$ cat src/rtl/baccarat_pkg.sv
// Shared types and constants for the multi-round baccarat match controller.
package baccarat_pkg;

    typedef enum logic [3:0] {
        ST_IDLE  = 4'd0,
        ST_P1    = 4'd1,
        ST_D1    = 4'd2,
        ST_P2    = 4'd3,
        ST_D2    = 4'd4,
        ST_CHECK = 4'd5,
        ST_P3    = 4'd6,
        ST_BDEC  = 4'd7,
        ST_D3    = 4'd8,
        ST_SCORE = 4'd9,
        ST_SHOW  = 4'd10,
        ST_DONE  = 4'd11
    } state_t;

    localparam int NATURAL_MIN_DEFAULT = 8;

    localparam logic [3:0] PLAYER_STAND = 4'd5;
    localparam logic [3:0] BANKER_STAND = 4'd6;

endpackage

$ cat src/rtl/banker_draw_rule.sv
// Banker third-card tableau: decides whether the banker draws after the
// player has taken a third card.
module banker_draw_rule
    import baccarat_pkg::*;
(
    input  logic [3:0] dscore,
    input  logic [3:0] pcard3,
    output logic       draw
);

    always_comb begin
        draw = 1'b0;
        if (dscore <= 4'd2) begin
            draw = 1'b1;
        end else if (dscore == 4'd3) begin
            draw = (pcard3 != 4'd8);
        end else if (dscore == 4'd4) begin
            draw = (pcard3 >= 4'd2) && (pcard3 <= 4'd7);
        end else if (dscore == 4'd5) begin
            draw = (pcard3 >= 4'd4) && (pcard3 <= 4'd7);
        end else if (dscore == BANKER_STAND) begin
            draw = (pcard3 >= 4'd6) && (pcard3 <= 4'd7);
        end
    end

endmodule

$ cat src/rtl/baccarat_match_controller.sv
// Multi-round baccarat match sequencer: deals cards over a req/ack handshake,
// scores each round, keeps saturating tallies and declares the match winner.
module baccarat_match_controller
    import baccarat_pkg::*;
#(
    parameter int MAX_ROUNDS  = 9,
    parameter int TALLY_W     = 4,
    parameter int NATURAL_MIN = NATURAL_MIN_DEFAULT
) (
    input  logic                              slow_clock,
    input  logic                              resetb,
    input  logic                              start,
    input  logic                              next_round,
    input  logic                              new_match,
    input  logic                              card_ack,
    input  logic [3:0]                        pscore,
    input  logic [3:0]                        dscore,
    input  logic [3:0]                        pcard3,
    output logic                              card_req,
    output logic                              load_pcard1,
    output logic                              load_pcard2,
    output logic                              load_pcard3,
    output logic                              load_dcard1,
    output logic                              load_dcard2,
    output logic                              load_dcard3,
    output logic                              clear_hands,
    output logic                              player_win_light,
    output logic                              dealer_win_light,
    output logic                              tie_light,
    output logic [TALLY_W-1:0]                player_tally,
    output logic [TALLY_W-1:0]                dealer_tally,
    output logic [TALLY_W-1:0]                tie_tally,
    output logic [$clog2(MAX_ROUNDS+1)-1:0]   round_count,
    output logic                              match_over
);

    localparam int                RC_W      = $clog2(MAX_ROUNDS + 1);
    localparam logic [RC_W-1:0]   RC_MAX    = RC_W'(MAX_ROUNDS);
    localparam logic [TALLY_W-1:0] TALLY_MAX = '1;
    localparam logic [3:0]        NAT_MIN   = 4'(NATURAL_MIN);

    state_t state_q, state_d;
    logic   score_en;
    logic   lights_clr;
    logic   done_en;
    logic   natural;
    logic   bank_draw;

    banker_draw_rule u_banker_draw_rule (
        .dscore (dscore),
        .pcard3 (pcard3),
        .draw   (bank_draw)
    );

    assign natural = (pscore >= NAT_MIN) || (dscore >= NAT_MIN);

    always_ff @(posedge slow_clock or posedge resetb) begin
        if (resetb) begin
            state_q <= ST_IDLE;
        end else begin
            state_q <= state_d;
        end
    end

    always_comb begin
        state_d     = state_q;
        card_req    = 1'b0;
        load_pcard1 = 1'b0;
        load_pcard2 = 1'b0;
        load_pcard3 = 1'b0;
        load_dcard1 = 1'b0;
        load_dcard2 = 1'b0;
        load_dcard3 = 1'b0;
        clear_hands = 1'b0;
        score_en    = 1'b0;
        lights_clr  = 1'b0;
        done_en     = 1'b0;
        match_over  = (state_q == ST_DONE);

        case (state_q)
            ST_IDLE: begin
                if (start) begin
                    clear_hands = 1'b1;
                    state_d     = ST_P1;
                end
            end
            ST_P1: begin
                card_req = 1'b1;
                if (card_ack) begin
                    load_pcard1 = 1'b1;
                    state_d     = ST_D1;
                end
            end
            ST_D1: begin
                card_req = 1'b1;
                if (card_ack) begin
                    load_dcard1 = 1'b1;
                    state_d     = ST_P2;
                end
            end
            ST_P2: begin
                card_req = 1'b1;
                if (card_ack) begin
                    load_pcard2 = 1'b1;
                    state_d     = ST_D2;
                end
            end
            ST_D2: begin
                card_req = 1'b1;
                if (card_ack) begin
                    load_dcard2 = 1'b1;
                    state_d     = ST_CHECK;
                end
            end
            ST_CHECK: begin
                if (natural) begin
                    state_d = ST_SCORE;
                end else if (pscore <= PLAYER_STAND) begin
                    state_d = ST_P3;
                end else if (dscore < BANKER_STAND) begin
                    state_d = ST_D3;
                end else begin
                    state_d = ST_SCORE;
                end
            end
            ST_P3: begin
                card_req = 1'b1;
                if (card_ack) begin
                    load_pcard3 = 1'b1;
                    state_d     = ST_BDEC;
                end
            end
            ST_BDEC: begin
                state_d = bank_draw ? ST_D3 : ST_SCORE;
            end
            ST_D3: begin
                card_req = 1'b1;
                if (card_ack) begin
                    load_dcard3 = 1'b1;
                    state_d     = ST_SCORE;
                end
            end
            ST_SCORE: begin
                score_en = 1'b1;
                state_d  = ST_SHOW;
            end
            ST_SHOW: begin
                if (next_round) begin
                    if (round_count == RC_MAX) begin
                        done_en = 1'b1;
                        state_d = ST_DONE;
                    end else begin
                        clear_hands = 1'b1;
                        lights_clr  = 1'b1;
                        state_d     = ST_P1;
                    end
                end
            end
            ST_DONE: begin
                state_d = ST_DONE;
            end
            default: begin
                state_d = ST_IDLE;
            end
        endcase

        // Abort outranks everything, including a card arriving this cycle.
        if (new_match) begin
            state_d     = ST_IDLE;
            clear_hands = 1'b1;
            load_pcard1 = 1'b0;
            load_pcard2 = 1'b0;
            load_pcard3 = 1'b0;
            load_dcard1 = 1'b0;
            load_dcard2 = 1'b0;
            load_dcard3 = 1'b0;
            score_en    = 1'b0;
            lights_clr  = 1'b0;
            done_en     = 1'b0;
        end
    end

    always_ff @(posedge slow_clock or posedge resetb) begin
        if (resetb) begin
            player_win_light <= 1'b0;
            dealer_win_light <= 1'b0;
            tie_light        <= 1'b0;
            player_tally     <= '0;
            dealer_tally     <= '0;
            tie_tally        <= '0;
            round_count      <= '0;
        end else if (new_match) begin
            player_win_light <= 1'b0;
            dealer_win_light <= 1'b0;
            tie_light        <= 1'b0;
            player_tally     <= '0;
            dealer_tally     <= '0;
            tie_tally        <= '0;
            round_count      <= '0;
        end else if (score_en) begin
            round_count <= round_count + RC_W'(1);
            if (pscore > dscore) begin
                player_win_light <= 1'b1;
                dealer_win_light <= 1'b0;
                tie_light        <= 1'b0;
                if (player_tally != TALLY_MAX) begin
                    player_tally <= player_tally + TALLY_W'(1);
                end
            end else if (pscore < dscore) begin
                player_win_light <= 1'b0;
                dealer_win_light <= 1'b1;
                tie_light        <= 1'b0;
                if (dealer_tally != TALLY_MAX) begin
                    dealer_tally <= dealer_tally + TALLY_W'(1);
                end
            end else begin
                player_win_light <= 1'b0;
                dealer_win_light <= 1'b0;
                tie_light        <= 1'b1;
                if (tie_tally != TALLY_MAX) begin
                    tie_tally <= tie_tally + TALLY_W'(1);
                end
            end
        end else if (lights_clr) begin
            player_win_light <= 1'b0;
            dealer_win_light <= 1'b0;
            tie_light        <= 1'b0;
        end else if (done_en) begin
            // Match result: more round wins takes it, equal tallies light tie.
            player_win_light <= (player_tally > dealer_tally);
            dealer_win_light <= (player_tally < dealer_tally);
            tie_light        <= (player_tally == dealer_tally);
        end
    end

endmodule

$ cat config.mk
export PLATFORM = asap7
export DESIGN_NAME = baccarat_match_controller
export DESIGN_NICKNAME = d
export VERILOG_FILES = /design/src/rtl/baccarat_pkg.sv /design/src/rtl/banker_draw_rule.sv /design/src/rtl/baccarat_match_controller.sv
export SDC_FILE = /design/constraint.sdc
export NUM_CORES = 1
export LEC_CHECK = 0
export ABC_AREA = 0
export BUFFER_PORTS_ARGS = -buffer_cell BUFx2_ASAP7_75t_R
export CORE_AREA = 1 1 8.1 8.3
export CORNER = TC
export CTS_CLUSTER_DIAMETER = 15
export DETAILED_ROUTE_END_ITERATION = 8
export DIE_AREA = 0 0 9.1 9.3
export PLACE_DENSITY = 0.8
export SLEW_MARGIN = 5
export SYNTH_ARGS = -nofsm -noshare
export SYNTH_HDL_FRONTEND = slang
export SYNTH_SLANG_ARGS = --single-unit
$ cat constraint.sdc
# times in ps, capacitances in fF
create_clock -name slow_clock -period 379 [get_ports slow_clock]
set_clock_uncertainty 15 [all_clocks]
set_input_delay 75.8 -clock slow_clock [delete_from_list [all_inputs] [get_ports slow_clock]]
set_output_delay 75.8 -clock slow_clock [all_outputs]
set_load 2 [all_outputs]
# Word-level counts from Yosys, hierarchy flattened
# Index checks and enable logic that the tools add are counted.
# totals
ff_bits	23
inputBits	18
output_inout_bits	28
word_cells	153
# op_classes
n_addsub	4
n_lt_le_gt_ge	13
eq_ne	31
n_mux	80
reduce_logical	17
# ops
operator	n
4-bit two-way mux	28
1-bit two-way mux	50
4-bit one-hot mux with 12 select lines	1
4-bit by 3-bit equality test with 1-bit output, second input constant	7
3-bit inequality test, second input constant	8
4-bit equality test, second input constant	5
4-bit by 1-bit adder with 4-bit output, second input constant	4
4-bit inequality test, second input constant	4
4-bit by 2-bit equality test with 1-bit output, second input constant	3
2-bit nonzero test	6
4-bit by 3-bit greater-or-equal comparator with 1-bit output, second input constant	2
4-bit greater-or-equal comparator, second input constant	2
4-bit > comparator	2
4-bit by 3-bit less-or-equal comparator with 1-bit output, second input constant	2
4-bit < comparator	2
4-bit AND reduction	2
8-bit AND reduction	1
6-bit OR reduction	1
4-bit by 1-bit equality test with 1-bit output, second input constant	1
4-bit equality test	1
4-bit by 2-bit greater-or-equal comparator with 1-bit output, second input constant	1
4-bit by 2-bit less-or-equal comparator with 1-bit output, second input constant	1
4-bit logical NOT	1
4-bit by 3-bit < comparator with 1-bit output, second input constant	1
6 further kinds	9

# Longest topological paths before layout
# Gate-level depths: netlist of run 1.
# logic_depth
word_depth	10
mapped_depth	7
depth_no_buf	6

# Hierarchy
# Synthesis of run 1 repeated with hierarchy kept, for this count alone.
# hier_totals
hier_cells	220
area_unflattened_um2	27.221
# modules_own_cells
module	n_inst	cells_each	area_each_um2	seq_area_each_um2
baccarat_match_controller	1	211	26.375	8.719
banker_draw_rule	1	9	0.846	0.000

# Least setup slack after synthesis of run 1
# No wires, ideal clock.
# synth_timing
path_type	reg2reg
from	reg state_q[0]
to	reg tie_tally[2]
setup_ps	19.9
arrival_time_ps	288.0
required_time_ps	344.1
slack_ps	56.1
stages_incl_launch_ff	7
path_buffers	1
synth_period_minus_slack_ps	322.9
cell_sequence	DFFASRHQNx1 > BUFx6f > OR4x2 > OR4x2 > OR3x1 > NAND2x1 > AND3x2
# synth_via
elab_chain_cells	5
# synth_lines
item	line	text
start: declaration	baccarat_match_controller.sv:42	state_t state_q, state_d;
start signal: assignment	baccarat_match_controller.sv:61	state_q <= state_d;
4-bit equality test	baccarat_match_controller.sv:80	case (state_q)
1-bit two-way mux	baccarat_match_controller.sv:80	
1-bit two-way mux	baccarat_match_controller.sv:168	if (new_match) begin
2-bit nonzero test (no source line)	n/a	
4-bit AND reduction (no source line)	n/a	
end signal: assignment	baccarat_match_controller.sv:221	tie_tally <= tie_tally + TALLY_W'(1);
end: declaration	baccarat_match_controller.sv:32	output logic [TALLY_W-1:0] tie_tally,
# Every way passes these cells.
# A chain may end at the register's enable or synchronous reset.

# Worst setup path in the final report of run 1
# layout_timing
from	reg state_q[0]
to	out clear_hands
# layout_via
elab_chain_cells	3
elab_cells_between_ends	4
cone_classes	eq/ne: 1; mux: 2; reduce/logical: 1
# layout_lines
item	line	text
4-bit equality test or 4-bit logical NOT (tied branches)	baccarat_match_controller.sv:80	
1-bit one-hot mux with 2 select lines (*)	baccarat_match_controller.sv:80	
1-bit two-way mux (*)	baccarat_match_controller.sv:168	
end: declaration	baccarat_match_controller.sv:26	output logic clear_hands,
# Every way passes the cells marked *; elsewhere a longest branch is shown, timed or not.

==> results of run 1 <==
power groups by stage:
stage                     Clock, uW  Combinational [uW]  Sequential (uW)
after floorplan                   0                 105             61.4
after global placement            0                 123             62.7
after detailed placement          0                 123             62.7
after CTS                      42.1                 126             59.8
after global routing           43.6                 132             60.4
final                          41.6                 127             59.8
worst paths after layout:
path,slack (ps),cells past startpoint,to,start
min,34,2,player_tally[3],new_match
min in group asynchronous,55,2,round_count[2],resetb
max in group asynchronous,262,2,player_tally[3],resetb
max reg2reg,47,6,tie_tally[2],state_q[3]
max,9,5,clear_hands,state_q[0]
min reg2reg,54,2,tie_light,tie_light
layout by cell type, fill, tap and decap left out:
master                   instances
INVx2_ASAP7_75t_R                2
AO32x1_ASAP7_75t_R               2
OR2x2_ASAP7_75t_R                4
OAI21x1_ASAP7_75t_R              2
OR3x1_ASAP7_75t_R                8
NAND3x1_ASAP7_75t_R              2
XOR2x2_ASAP7_75t_R               3
AND3x1_ASAP7_75t_R              14
AND5x1_ASAP7_75t_R               3
AO21x1_ASAP7_75t_R              13
AOI22x1_ASAP7_75t_R              1
BUFx10_ASAP7_75t_R               1
AOI21x1_ASAP7_75t_R              4
AND3x2_ASAP7_75t_R               1
TIEHIx1_ASAP7_75t_R             23
AO211x2_ASAP7_75t_R              1
OR5x1_ASAP7_75t_R                2
OAI22x1_ASAP7_75t_R              1
OA211x2_ASAP7_75t_R              8
BUFx2_ASAP7_75t_R               48
NOR2x1_ASAP7_75t_R               7
AND4x2_ASAP7_75t_R               1
XNOR2x2_ASAP7_75t_R              7
AND4x1_ASAP7_75t_R              11
AO221x1_ASAP7_75t_R              3
INVx1_ASAP7_75t_R               33
OR3x2_ASAP7_75t_R                1
DFFASRHQNx1_ASAP7_75t_R         23
OR4x1_ASAP7_75t_R                7
OA21x2_ASAP7_75t_R               7
AND2x2_ASAP7_75t_R              15
BUFx3_ASAP7_75t_R                6
MAJx2_ASAP7_75t_R                3
NAND2x1_ASAP7_75t_R             11
OR4x2_ASAP7_75t_R                2
AOI211x1_ASAP7_75t_R             4
registers in the layout (all words and copies together), names as in the netlist:
signal	cells
dealer_win_light	1
tie_tally	4
dealer_tally	4
player_win_light	1
round_count	4
tie_light	1
player_tally	4
state_q	4
layout make-up:
class / instances / share of cell area, %
inverters: 35 / 4.75
tie cells: 23 / 3.06
well taps: 52 / 4.61
repair buffers: 51 / 11.6
clock buffers: 4 / 1.29
multi-input cells: 148 / 48.2
flip-flops and latches: 23 / 26.5
what timing repair did:
| item | 4_1_cts | 5_1_grt |
|---|---|---|
| setup endpoints to repair | 1 | 0 |
| setup buffers | 1 | 0 |
| endpoints found under the hold margin | 0 | 0 |
logic make-up (layout without fill, tap and decap cells):
family / after synthesis / after routing
other: 1 / 23
XOR/XNOR: 10 / 10
AO/OA/AOI/OAI: 46 / 46
adder cells (fa/ha/maj): 3 / 3
AND/OR/NAND/NOR: 89 / 89
buffers and inverters: 43 / 90
flip-flops: 23 / 23
stage by stage:
step	hold WS, ps	power, uW
floorplan	50.6	166
global placement	56.2	186
detailed placement	57.1	186
CTS	33.7	228
global route	35.0	236
finish	34.3	228
metal layers:
metal  track usage (%)  vias up  wire length, um
M1                   -      872                -
M2                19.2     1190              199
M3                16.3      153              273
M4                2.16       25               62
M5                2.80        0               18
M6                   0        0                0
M7                   0        -                0
==> impl_metrics.xml, run 1 <==
<?xml version="1.0" encoding="UTF-8"?>
<metrics>
  <group name="status">
    <metric name="run_status" unit="">finished clean</metric>
  </group>
  <group name="timing">
    <metric name="setup_slack" unit="ps">9.14</metric>
    <metric name="finalSetupViolCount" unit="">0</metric>
    <metric name="max_freq" unit="GHz">2.70</metric>
    <metric name="layout_min_cycle_time" unit="ps">370</metric>
    <metric name="max_slew.worst_pin.slew" unit="ps">195</metric>
    <metric name="rsz0062_at_grt" unit="">no</metric>
    <metric name="setup_tns_final" unit="ps">0</metric>
    <metric name="period_share" unit="%">97.6</metric>
    <metric name="relSlewSlack" unit="%">38.9</metric>
    <metric name="report.final.hold_viol_count" unit="">0</metric>
    <metric name="timing.final.max_slew_violations" unit="">0</metric>
  </group>
  <group name="route">
    <metric name="route.antenna.remaining_nets" unit="">0</metric>
    <metric name="detailedRoute.firstIterationViolations" unit="">50</metric>
    <metric name="wirelength" unit="um">554</metric>
    <metric name="vias" unit="">2240</metric>
    <metric name="first_pass_iteration_count_of_the_detailed_router" unit="">3</metric>
    <metric name="detail_routed_net_length_per_standard_cell" unit="um">1.65</metric>
    <metric name="detail_route.vias_per_cell" unit="">6.67</metric>
    <metric name="post-route-drc-count" unit="">0</metric>
  </group>
  <group name="final_layout">
    <metric name="final_cells" unit="">336</metric>
    <metric name="fillers" unit="">273</metric>
    <metric name="design.final.nets" unit="">303</metric>
    <metric name="flip_flop_and_latch_area" unit="sq um">8.72</metric>
    <metric name="fraction_of_final_layout_cells_with_drive_strength_greater_than_1" unit="%">38.7</metric>
    <metric name="multi_input_comb_area" unit="sq um">15.8</metric>
    <metric name="syn_to_layout_area_delta" unit="%">22.5</metric>
    <metric name="fin_util" unit="%">66.2</metric>
    <metric name="insertedDiodeCount" unit="">0</metric>
    <metric name="design_area" unit="sq um">32.9</metric>
  </group>
  <group name="synthesis">
    <metric name="async_reset_ff_share" unit="%">100</metric>
    <metric name="synthTopCellsByArea" unit="">DFFASRHQNx1_ASAP7_75t_R 33%, INVx1_ASAP7_75t_R 5.4%, AND2x2_ASAP7_75t_R 4.9%, AND3x1_ASAP7_75t_R 4.6%, AO21x1_ASAP7_75t_R 4.2%</metric>
    <metric name="synthTopCellsByCount" unit="">33 x INVx1_ASAP7_75t_R, 23 x DFFASRHQNx1_ASAP7_75t_R, 15 x AND2x2_ASAP7_75t_R</metric>
    <metric name="synthCells" unit="">215</metric>
    <metric name="synth-seq-area-share" unit="%">32.5</metric>
    <metric name="synth_xor_area_share" unit="%">5.98</metric>
    <metric name="synth_simple_gate_area_share" unit="%">31.5</metric>
    <metric name="synth_area_leader_cell" unit="">DFFASRHQNx1_ASAP7_75t_R</metric>
    <metric name="yosysWarnings" unit="">1</metric>
    <metric name="synth_cell_types" unit="">36</metric>
    <metric name="synth-compound-area-share" unit="%">20.1</metric>
    <metric name="post_synth_design_cell_area" unit="sq um">26.8</metric>
    <metric name="synth.avg_cell_area" unit="sq um">0.125</metric>
    <metric name="synth_top_cell_area_share" unit="%">32.5</metric>
    <metric name="yosysMostFrequentCell" unit="">INVx1_ASAP7_75t_R</metric>
    <metric name="largest_family_of_logic_cells_by_synthesized_area" unit="">simple AND/OR/NAND/NOR gates</metric>
    <metric name="adder_and_majority_gate_portion_of_the_synthesized_area" unit="%">1.47</metric>
    <metric name="synth.ff_latch_count" unit="">23</metric>
    <metric name="postSynth.topFlopCell" unit="">DFFASRHQNx1_ASAP7_75t_R</metric>
  </group>
  <group name="placement">
    <metric name="io_buffers" unit="">45</metric>
    <metric name="place_ws" unit="ps">59.4</metric>
    <metric name="replace_congestion" unit="">0.533</metric>
    <metric name="hpwlAfterDp" unit="um">436</metric>
    <metric name="place_inst" unit="">331</metric>
    <metric name="postPlaceCellArea" unit="sq um">32.4</metric>
  </group>
  <group name="critical_path">
    <metric name="slowest_delay" unit="ps">87</metric>
    <metric name="timing.setup.critical_path_class" unit="">flip-flop to output pin</metric>
    <metric name="path_cells" unit="">BUFx3, AND2x2, AND4x1, OR3x1, BUFx2</metric>
    <metric name="path_buf_inv" unit="">2</metric>
    <metric name="worst_setup_path_start_kind" unit="">flip-flop</metric>
    <metric name="critical_path.endpoint_type" unit="">output pin</metric>
    <metric name="worstPathArrival" unit="ps">279</metric>
    <metric name="worst_path_dominant_cell_family" unit="">flip-flops</metric>
    <metric name="crit_fanout" unit="">8</metric>
    <metric name="crit_slowest_cell" unit="">DFFASRHQNx1_ASAP7_75t_R</metric>
    <metric name="critPathRequiredTime" unit="ps">288</metric>
  </group>
  <group name="global_route">
    <metric name="first_pass_grt_wire_length" unit="um">912</metric>
    <metric name="grt_max_degree" unit="">24</metric>
    <metric name="globalRoute.totalOverflow" unit="">0</metric>
    <metric name="grt_usage" unit="%">8.31</metric>
    <metric name="number_of_global_route_vias_before_repair" unit="">1992</metric>
  </group>
  <group name="die">
    <metric name="pin_count" unit="">46</metric>
    <metric name="core.rowCount" unit="">26</metric>
    <metric name="die_area" unit="sq um">84.6</metric>
    <metric name="starting_density" unit="%">54.0</metric>
    <metric name="die_height" unit="um">9.30</metric>
    <metric name="chipWidth" unit="um">9.10</metric>
    <metric name="core_area" unit="sq um">49.7</metric>
  </group>
  <group name="cts">
    <metric name="clkLatencyLatePin" unit="ps">49</metric>
    <metric name="clock-sinks" unit="">23</metric>
    <metric name="cts_tree" unit="">done</metric>
    <metric name="cts_buffers" unit="">3</metric>
    <metric name="ctsResizeCount" unit="">0</metric>
    <metric name="worst_setup_hold_path_clk_slew" unit="ps">40</metric>
    <metric name="cts_root_cell" unit="">BUFx2_ASAP7_75t_R</metric>
    <metric name="htree_num_levels" unit="">1</metric>
    <metric name="post_cts_hold_buffer_count" unit="">0</metric>
    <metric name="cts_max_path_buffers" unit="">2</metric>
  </group>
  <group name="power_and_ir_drop">
    <metric name="pwr_density_cell" unit="nW/um^2">6950</metric>
    <metric name="share_of_total_power_consumed_by_net_switching" unit="%">42.5</metric>
    <metric name="power_frac_clock" unit="%">18.2</metric>
    <metric name="leakage" unit="uW">0.0257</metric>
    <metric name="seq_power_share" unit="%">26.2</metric>
    <metric name="p_comb_share" unit="%">55.6</metric>
    <metric name="p_int" unit="uW">131</metric>
    <metric name="net_switching_power" unit="uW">97.0</metric>
    <metric name="vdd.ir_drop.worst" unit="V">0.00199</metric>
  </group>
  <group name="min_path">
    <metric name="hp-class" unit="">input port to flip-flop</metric>
  </group>
  <group name="flow_run">
    <metric name="max_cap_violations" unit="">0</metric>
  </group>
</metrics>
No activity file was read; power rests on OpenSTA's default activity.
==> run 2: changes to the inputs <==
PLACE_DENSITY = 0.77   (was 0.8)
==> run 2 against run 1 <==
Final cell count up 0.30%. Die area unchanged. Combinational power is essentially flat. Register-to-register slack better by 9.7 ps. Largest power group unchanged.
==> impl_metrics.xml, run 2 (synthesis gave the netlist of run 1 again) <==
<?xml version="1.0" encoding="UTF-8"?>
<metrics>
  <group name="placement">
    <metric name="place_ws" unit="ps">59.3</metric>
    <metric name="place_inst" unit="">331</metric>
    <metric name="io_buffers" unit="">45</metric>
    <metric name="replace_congestion" unit="">0.525</metric>
    <metric name="postPlaceCellArea" unit="sq um">32.4</metric>
    <metric name="hpwlAfterDp" unit="um">448</metric>
  </group>
  <group name="cts">
    <metric name="cts_max_path_buffers" unit="">2</metric>
    <metric name="ctsResizeCount" unit="">0</metric>
    <metric name="clock-sinks" unit="">23</metric>
    <metric name="cts_tree" unit="">done</metric>
    <metric name="post-cts-setup-buffer-count" unit="">0</metric>
    <metric name="post_cts_hold_buffer_count" unit="">0</metric>
    <metric name="cts_buffers" unit="">3</metric>
    <metric name="clkLatencyLatePin" unit="ps">49</metric>
    <metric name="htree_num_levels" unit="">1</metric>
    <metric name="worst_setup_hold_path_clk_slew" unit="ps">41</metric>
    <metric name="cts_root_cell" unit="">BUFx2_ASAP7_75t_R</metric>
  </group>
  <group name="route">
    <metric name="wirelength" unit="um">561</metric>
    <metric name="first_pass_iteration_count_of_the_detailed_router" unit="">4</metric>
    <metric name="vias" unit="">2219</metric>
    <metric name="detail_routed_net_length_per_standard_cell" unit="um">1.66</metric>
    <metric name="post-route-drc-count" unit="">0</metric>
    <metric name="route.antenna.remaining_nets" unit="">0</metric>
    <metric name="detailedRoute.firstIterationViolations" unit="">31</metric>
    <metric name="detail_route.vias_per_cell" unit="">6.58</metric>
  </group>
  <group name="timing">
    <metric name="relSlewSlack" unit="%">36.6</metric>
    <metric name="timing.final.max_slew_violations" unit="">0</metric>
    <metric name="finalSetupViolCount" unit="">0</metric>
    <metric name="layout_min_cycle_time" unit="ps">369</metric>
    <metric name="max_freq" unit="GHz">2.71</metric>
    <metric name="setup_tns_final" unit="ps">0</metric>
    <metric name="rsz0062_at_grt" unit="">no</metric>
    <metric name="max_slew.worst_pin.slew" unit="ps">203</metric>
    <metric name="period_share" unit="%">97.4</metric>
    <metric name="setup_slack" unit="ps">10.0</metric>
    <metric name="report.final.hold_viol_count" unit="">0</metric>
  </group>
  <group name="die">
    <metric name="core_area" unit="sq um">49.7</metric>
    <metric name="starting_density" unit="%">54.0</metric>
    <metric name="die_height" unit="um">9.30</metric>
    <metric name="chipWidth" unit="um">9.10</metric>
    <metric name="die_area" unit="sq um">84.6</metric>
    <metric name="core.rowCount" unit="">26</metric>
    <metric name="pin_count" unit="">46</metric>
  </group>
  <group name="critical_path">
    <metric name="worst-r2r-cell-count" unit="">6</metric>
    <metric name="critPathRequiredTime" unit="ps">288</metric>
    <metric name="r2r_end" unit="">tie_tally[2]</metric>
    <metric name="critPathLaunch" unit="">state_q[3]</metric>
    <metric name="critical_path.endpoint_type" unit="">output pin</metric>
    <metric name="crit_fanout" unit="">7</metric>
    <metric name="timing.setup.critical_path_class" unit="">flip-flop to output pin</metric>
    <metric name="worst_setup_path_start_kind" unit="">flip-flop</metric>
    <metric name="r2r_setup_slack" unit="ps">57</metric>
    <metric name="worstPathArrival" unit="ps">278</metric>
    <metric name="critical_register_to_register_path_startpoint" unit="">state_q[1]</metric>
  </group>
  <group name="final_layout">
    <metric name="design.final.nets" unit="">304</metric>
    <metric name="final_cells" unit="">337</metric>
    <metric name="syn_to_layout_area_delta" unit="%">22.8</metric>
    <metric name="design_area" unit="sq um">33.0</metric>
    <metric name="fin_util" unit="%">66.4</metric>
    <metric name="fraction_of_final_layout_cells_with_drive_strength_greater_than_1" unit="%">38.9</metric>
    <metric name="insertedDiodeCount" unit="">0</metric>
    <metric name="final_cell_mix" unit="">48 x BUFx2_ASAP7_75t_R, 33 x INVx1_ASAP7_75t_R, 23 x DFFASRHQNx1_ASAP7_75t_R, 23 x TIEHIx1_ASAP7_75t_R, 15 x AND2x2_ASAP7_75t_R</metric>
    <metric name="final_common_cell" unit="">BUFx2_ASAP7_75t_R</metric>
  </group>
  <group name="global_route">
    <metric name="globalRoute.totalOverflow" unit="">0</metric>
    <metric name="number_of_global_route_vias_before_repair" unit="">2043</metric>
    <metric name="grt_usage" unit="%">8.51</metric>
    <metric name="first_pass_grt_wire_length" unit="um">929</metric>
    <metric name="grt_max_degree" unit="">24</metric>
  </group>
  <group name="status">
    <metric name="run_status" unit="">finished clean</metric>
  </group>
  <group name="flow_run">
    <metric name="max_cap_violations" unit="">0</metric>
  </group>
  <group name="min_path">
    <metric name="hold_path_depth" unit="">2</metric>
    <metric name="hp-start" unit="">new_match</metric>
    <metric name="timing.hold.worst_endpoint" unit="">player_tally[3]</metric>
    <metric name="hp-class" unit="">input port to flip-flop</metric>
  </group>
  <group name="power_and_ir_drop">
    <metric name="vdd.ir_drop.worst" unit="V">0.00228</metric>
    <metric name="leakage" unit="uW">0.0258</metric>
    <metric name="pwr_density_cell" unit="nW/um^2">7020</metric>
  </group>
</metrics>
[run 2: cell count changes in the layout (fill, tap and decap cells not counted)]
| cell | delta |
|---|---|
| BUFx3_ASAP7_75t_R | +1 |
[run 2: through the flow]
stage	power, uW	hold WS (ps)
floorplan	166	50.6
global placement	186	56.3
detailed placement	187	56.1
CTS	227	33.3
finish	231	34.0
global route	240	32.5
[run 2: where the power goes]
part / total (uW) / leakage, uW / switching [uW] / internal, uW
sequential: 59.9 / 0.00334 / 6.23 / 53.7
combinational: 130 / 0.0220 / 69.2 / 60.6
clock: 41.5 / 0.000512 / 22.3 / 19.3
[run 2: worst max path at each step]
| stage | slack (ps) | to |
|---|---|---|
| 3_5_place_dp | 59 | tie_tally[3] |
| 5_1_grt | 0.6 | clear_hands |
| 6_report | 10 | clear_hands |
| 4_1_cts | 7 | clear_hands |
| 2_1_floorplan | 56 | tie_tally[2] |
| 3_3_place_gp | 61 | load_dcard2 |
[run 2: critical path, cell delays in order, from the launching register on]
cell,delay [ps]
DFFASRHQNx1_ASAP7_75t_R,76
INVx1_ASAP7_75t_R,36
AND2x2_ASAP7_75t_R,39
AND4x1_ASAP7_75t_R,37
OR3x1_ASAP7_75t_R,19
BUFx2_ASAP7_75t_R,21
[run 2: per-layer routing]
layer  global-route usage (%)  part of all wire, %  wire [um]
M7                          0                    0          0
M6                          0                    0          0
M5                       2.90                  3.4         19
M4                       2.67                   12         68
M3                       16.0                   48        268
M2                       20.2                   36        204
[run 2: layout make-up]
type	instances	area [sq um]
tie cells	23	1.01
fillers	314	16.7
inverters	35	1.56
clock buffers	4	0.423
repair buffers	52	3.89
flip-flops and latches	23	8.72
well taps	52	1.52
multi-input cells	148	15.8
==> run 3: changes to the inputs <==
ABC_AREA = 1   (was 0)
BUFFER_PORTS_ARGS = default   (was -buffer_cell BUFx2_ASAP7_75t_R)
CORE_AREA = 1 1 8.6 8.8   (was 1 1 8.1 8.3)
DIE_AREA = 0 0 9.6 9.8   (was 0 0 9.1 9.3)
DONT_BUFFER_PORTS = 1   (was default)
PLACE_DENSITY = 0.72   (was 0.77)
==> run 3 against run 2 <==
Global-route usage fell by 0.97 points. Non-clock buffer count fell by 51. Die area rose by 11%. Synthesized cell count rose by 24%. Flip-flop and latch count did not move. Wire length fell by 1.2%. Worst setup slack improved by 1.2 ps. Area after synthesis rose by 21%. Clock power barely moved. Register-to-register slack improved by 19 ps.
==> impl_metrics.xml, run 3 <==
<?xml version="1.0" encoding="UTF-8"?>
<metrics>
  <group name="die">
    <metric name="die_area" unit="sq um">94.1</metric>
    <metric name="pin_count" unit="">46</metric>
    <metric name="core.rowCount" unit="">28</metric>
    <metric name="core_area" unit="sq um">57.2</metric>
    <metric name="die_height" unit="um">9.80</metric>
    <metric name="chipWidth" unit="um">9.60</metric>
    <metric name="starting_density" unit="%">57.0</metric>
  </group>
  <group name="critical_path">
    <metric name="worst_setup_path_start_kind" unit="">flip-flop</metric>
    <metric name="worstPathArrival" unit="ps">277</metric>
    <metric name="timing.setup.critical_path_class" unit="">flip-flop to output pin</metric>
    <metric name="critPathLaunch" unit="">state_q[0]</metric>
    <metric name="path_cells" unit="">INVx4, NOR2x2, AND3x1, AO221x1</metric>
    <metric name="critical_register_to_register_path_startpoint" unit="">state_q[0]</metric>
    <metric name="crit_slowest_cell" unit="">DFFASRHQNx1_ASAP7_75t_R</metric>
    <metric name="critPathRequiredTime" unit="ps">288</metric>
    <metric name="crit_fanout" unit="">6</metric>
    <metric name="critical_path.endpoint_type" unit="">output pin</metric>
    <metric name="slowest_delay" unit="ps">93</metric>
  </group>
  <group name="placement">
    <metric name="io_buffers" unit="">0</metric>
    <metric name="replace_congestion" unit="">0.547</metric>
    <metric name="postPlaceCellArea" unit="sq um">34.7</metric>
    <metric name="hpwlAfterDp" unit="um">461</metric>
    <metric name="place_inst" unit="">340</metric>
  </group>
  <group name="cts">
    <metric name="htree_num_levels" unit="">1</metric>
    <metric name="cts_max_path_buffers" unit="">2</metric>
    <metric name="cts_buffers" unit="">3</metric>
    <metric name="ctsResizeCount" unit="">0</metric>
    <metric name="clock-sinks" unit="">23</metric>
    <metric name="clkLatencyLatePin" unit="ps">50</metric>
    <metric name="worst_setup_hold_path_clk_slew" unit="ps">41</metric>
    <metric name="cts_root_cell" unit="">BUFx2_ASAP7_75t_R</metric>
    <metric name="cts_tree" unit="">done</metric>
  </group>
  <group name="final_layout">
    <metric name="syn_to_layout_area_delta" unit="%">8.01</metric>
    <metric name="design.final.nets" unit="">308</metric>
    <metric name="design_area" unit="sq um">35.2</metric>
    <metric name="final_cells" unit="">345</metric>
    <metric name="multi_input_comb_area" unit="sq um">20.7</metric>
    <metric name="final_common_cell" unit="">INVx1_ASAP7_75t_R</metric>
    <metric name="fraction_of_final_layout_cells_with_drive_strength_greater_than_1" unit="%">21.1</metric>
    <metric name="fillers" unit="">320</metric>
    <metric name="final_cell_mix" unit="">41 x INVx1_ASAP7_75t_R, 30 x NAND2x1_ASAP7_75t_R, 25 x AOI21x1_ASAP7_75t_R</metric>
    <metric name="fin_util" unit="%">61.6</metric>
    <metric name="insertedDiodeCount" unit="">0</metric>
    <metric name="flip_flop_and_latch_area" unit="sq um">8.72</metric>
  </group>
  <group name="global_route">
    <metric name="globalRoute.totalOverflow" unit="">0</metric>
    <metric name="grt_usage" unit="%">7.54</metric>
    <metric name="first_pass_grt_wire_length" unit="um">927</metric>
    <metric name="number_of_global_route_vias_before_repair" unit="">2110</metric>
    <metric name="grt_max_degree" unit="">24</metric>
  </group>
  <group name="route">
    <metric name="route.antenna.remaining_nets" unit="">0</metric>
    <metric name="detail_route.vias_per_cell" unit="">6.32</metric>
    <metric name="m4_wirelength" unit="um">63</metric>
    <metric name="vias" unit="">2180</metric>
    <metric name="detail_routed_net_length_per_standard_cell" unit="um">1.61</metric>
    <metric name="detailedRoute.firstIterationViolations" unit="">29</metric>
    <metric name="m2Wirelength" unit="um">209</metric>
    <metric name="post-route-drc-count" unit="">0</metric>
    <metric name="wirelength" unit="um">554</metric>
    <metric name="first_pass_iteration_count_of_the_detailed_router" unit="">2</metric>
    <metric name="m3_wirelength" unit="um">257</metric>
  </group>
  <group name="timing">
    <metric name="period_share" unit="%">97.0</metric>
    <metric name="max_slew.worst_pin.slew" unit="ps">194</metric>
    <metric name="worst_hold_slack" unit="ps">10.2</metric>
    <metric name="layout_min_cycle_time" unit="ps">368</metric>
    <metric name="report.final.hold_viol_count" unit="">0</metric>
    <metric name="timing.final.max_slew_violations" unit="">0</metric>
    <metric name="setup_tns_final" unit="ps">0</metric>
    <metric name="finalSetupViolCount" unit="">0</metric>
    <metric name="max_freq" unit="GHz">2.72</metric>
    <metric name="relSlewSlack" unit="%">39.3</metric>
    <metric name="rsz0062_at_grt" unit="">no</metric>
  </group>
  <group name="synthesis">
    <metric name="synthTopCellsByArea" unit="">DFFASRHQNx1_ASAP7_75t_R 27%, AOI21x1_ASAP7_75t_R 9.0%, NAND2x1_ASAP7_75t_R 8.1%, OAI21x1_ASAP7_75t_R 7.2%, NOR2x1_ASAP7_75t_R 5.9%</metric>
    <metric name="synth-seq-area-share" unit="%">26.8</metric>
    <metric name="yosysWarnings" unit="">1</metric>
    <metric name="yosysMostFrequentCell" unit="">INVx1_ASAP7_75t_R</metric>
    <metric name="synthCells" unit="">267</metric>
    <metric name="post_synth_design_cell_area" unit="sq um">32.6</metric>
    <metric name="synthTopCellsByCount" unit="">41 x INVx1_ASAP7_75t_R, 30 x NAND2x1_ASAP7_75t_R, 25 x AOI21x1_ASAP7_75t_R</metric>
    <metric name="synth_top_cell_area_share" unit="%">26.8</metric>
    <metric name="synth_area_leader_cell" unit="">DFFASRHQNx1_ASAP7_75t_R</metric>
    <metric name="async_reset_ff_share" unit="%">100</metric>
    <metric name="synth.ff_latch_count" unit="">23</metric>
    <metric name="synth_cell_types" unit="">35</metric>
    <metric name="synth.avg_cell_area" unit="sq um">0.122</metric>
    <metric name="postSynth.topFlopCell" unit="">DFFASRHQNx1_ASAP7_75t_R</metric>
  </group>
  <group name="power_and_ir_drop">
    <metric name="share_of_total_power_consumed_by_net_switching" unit="%">50.3</metric>
    <metric name="p_comb_share" unit="%">54.0</metric>
    <metric name="p_int" unit="uW">108</metric>
    <metric name="vdd.ir_drop.worst" unit="V">0.00132</metric>
    <metric name="pwr_density_cell" unit="nW/um^2">6190</metric>
    <metric name="leakage" unit="uW">0.0247</metric>
    <metric name="net_switching_power" unit="uW">110</metric>
    <metric name="seq_power_share" unit="%">26.8</metric>
    <metric name="power_frac_clock" unit="%">19.2</metric>
  </group>
  <group name="flow_run">
    <metric name="max_cap_violations" unit="">0</metric>
  </group>
  <group name="status">
    <metric name="run_status" unit="">finished clean</metric>
  </group>
  <group name="min_path">
    <metric name="hp-class" unit="">input port to flip-flop</metric>
    <metric name="hp-start" unit="">new_match</metric>
  </group>
</metrics>
run 3: cell types whose count changed in the layout (fill, tap and decap cells not counted), moves of 7 or more:
| cell | before | now |
|---|---|---|
| AOI21x1_ASAP7_75t_R | 4 | 25 |
| NAND2x2_ASAP7_75t_R | 0 | 11 |
| NAND2x1_ASAP7_75t_R | 11 | 30 |
| OAI21x1_ASAP7_75t_R | 2 | 20 |
| AND4x1_ASAP7_75t_R | 11 | 0 |
| OA211x2_ASAP7_75t_R | 8 | 0 |
| BUFx3_ASAP7_75t_R | 7 | 0 |
| INVx1_ASAP7_75t_R | 33 | 41 |
| NOR2x2_ASAP7_75t_R | 0 | 7 |
| BUFx2_ASAP7_75t_R | 48 | 4 |
| NOR2x1_ASAP7_75t_R | 7 | 22 |
run 3: metrics by stage:
| step | setup slack (ps) | power (uW) |
|---|---|---|
| 2_1_floorplan | 81.2 | 172 |
| 3_3_place_gp | 76.2 | 178 |
| 3_5_place_dp | 72.4 | 178 |
| 4_1_cts | 10.0 | 219 |
| 5_1_grt | 3.22 | 227 |
| 6_report | 11.2 | 218 |
run 3: critical path, delay by kind of cell (launching register included):
| family | cells | cell delay [ps] |
|---|---|---|
| flip-flops | 1 | 93 |
| AND/OR/NAND/NOR | 2 | 71 |
| AO/OA/AOI/OAI | 1 | 41 |
| buffers and inverters | 1 | 21 |
run 3: layout make-up:
type / count / area share (%)
repair buffers: 1 / 0.207
multi-input cells: 185 / 58.9
well taps: 56 / 4.64
clock buffers: 4 / 1.20
flip-flops and latches: 23 / 24.8
inverters: 53 / 7.38
tie cells: 23 / 2.86
run 3: worst paths after layout:
path | endpoint | depth (start not counted) | slack (ps)
setup / recovery | clear_hands | 4 | 11
hold / removal | dealer_tally[0] | 2 | 10
setup reg to reg | state_q[3] | 9 | 75
hold reg to reg | tie_tally[1] | 1 | 40
max in group asynchronous | state_q[0] | 1 | 280
min in group asynchronous | tie_tally[2] | 1 | 37
run 3: routing by layer:
| layer | track usage [%] | share of wire, % |
|---|---|---|
| M4 | 3.53 | 11 |
| M6 | 0 | 0 |
| M2 | 16.8 | 38 |
| M5 | 1.83 | 4.2 |
| M3 | 14.7 | 46 |
| M7 | 0 | 0 |
run 3: timing repair:
item | in CTS | in global routing
endpoints found under the hold margin | 2 | 0
setup buffers | 0 | 0
hold buffers | 1 | 0
run 3: power groups by stage:
stage          registers [uW]  clock network, uW  logic (uW)
6_report                 58.3               41.8         118
5_1_grt                  58.7               44.2         124
4_1_cts                  58.3               42.4         118
3_5_place_dp             60.0                  0         118
3_3_place_gp             59.8                  0         118
2_1_floorplan            59.4                  0         112
run 3: logic make-up (layout without fill, tap and decap cells):
family | after synthesis | count (layout) | synth area share [%]
AND/OR/NAND/NOR | 114 | 114 | 37.6
AO/OA/AOI/OAI | 66 | 66 | 23.7
buffers and inverters | 58 | 58 | 9.44
flip-flops | 23 | 23 | 26.8
XOR/XNOR | 4 | 4 | 1.97
adder cells (fa/ha/maj) | 1 | 1 | 0.403
other | 1 | 23 | 0.134
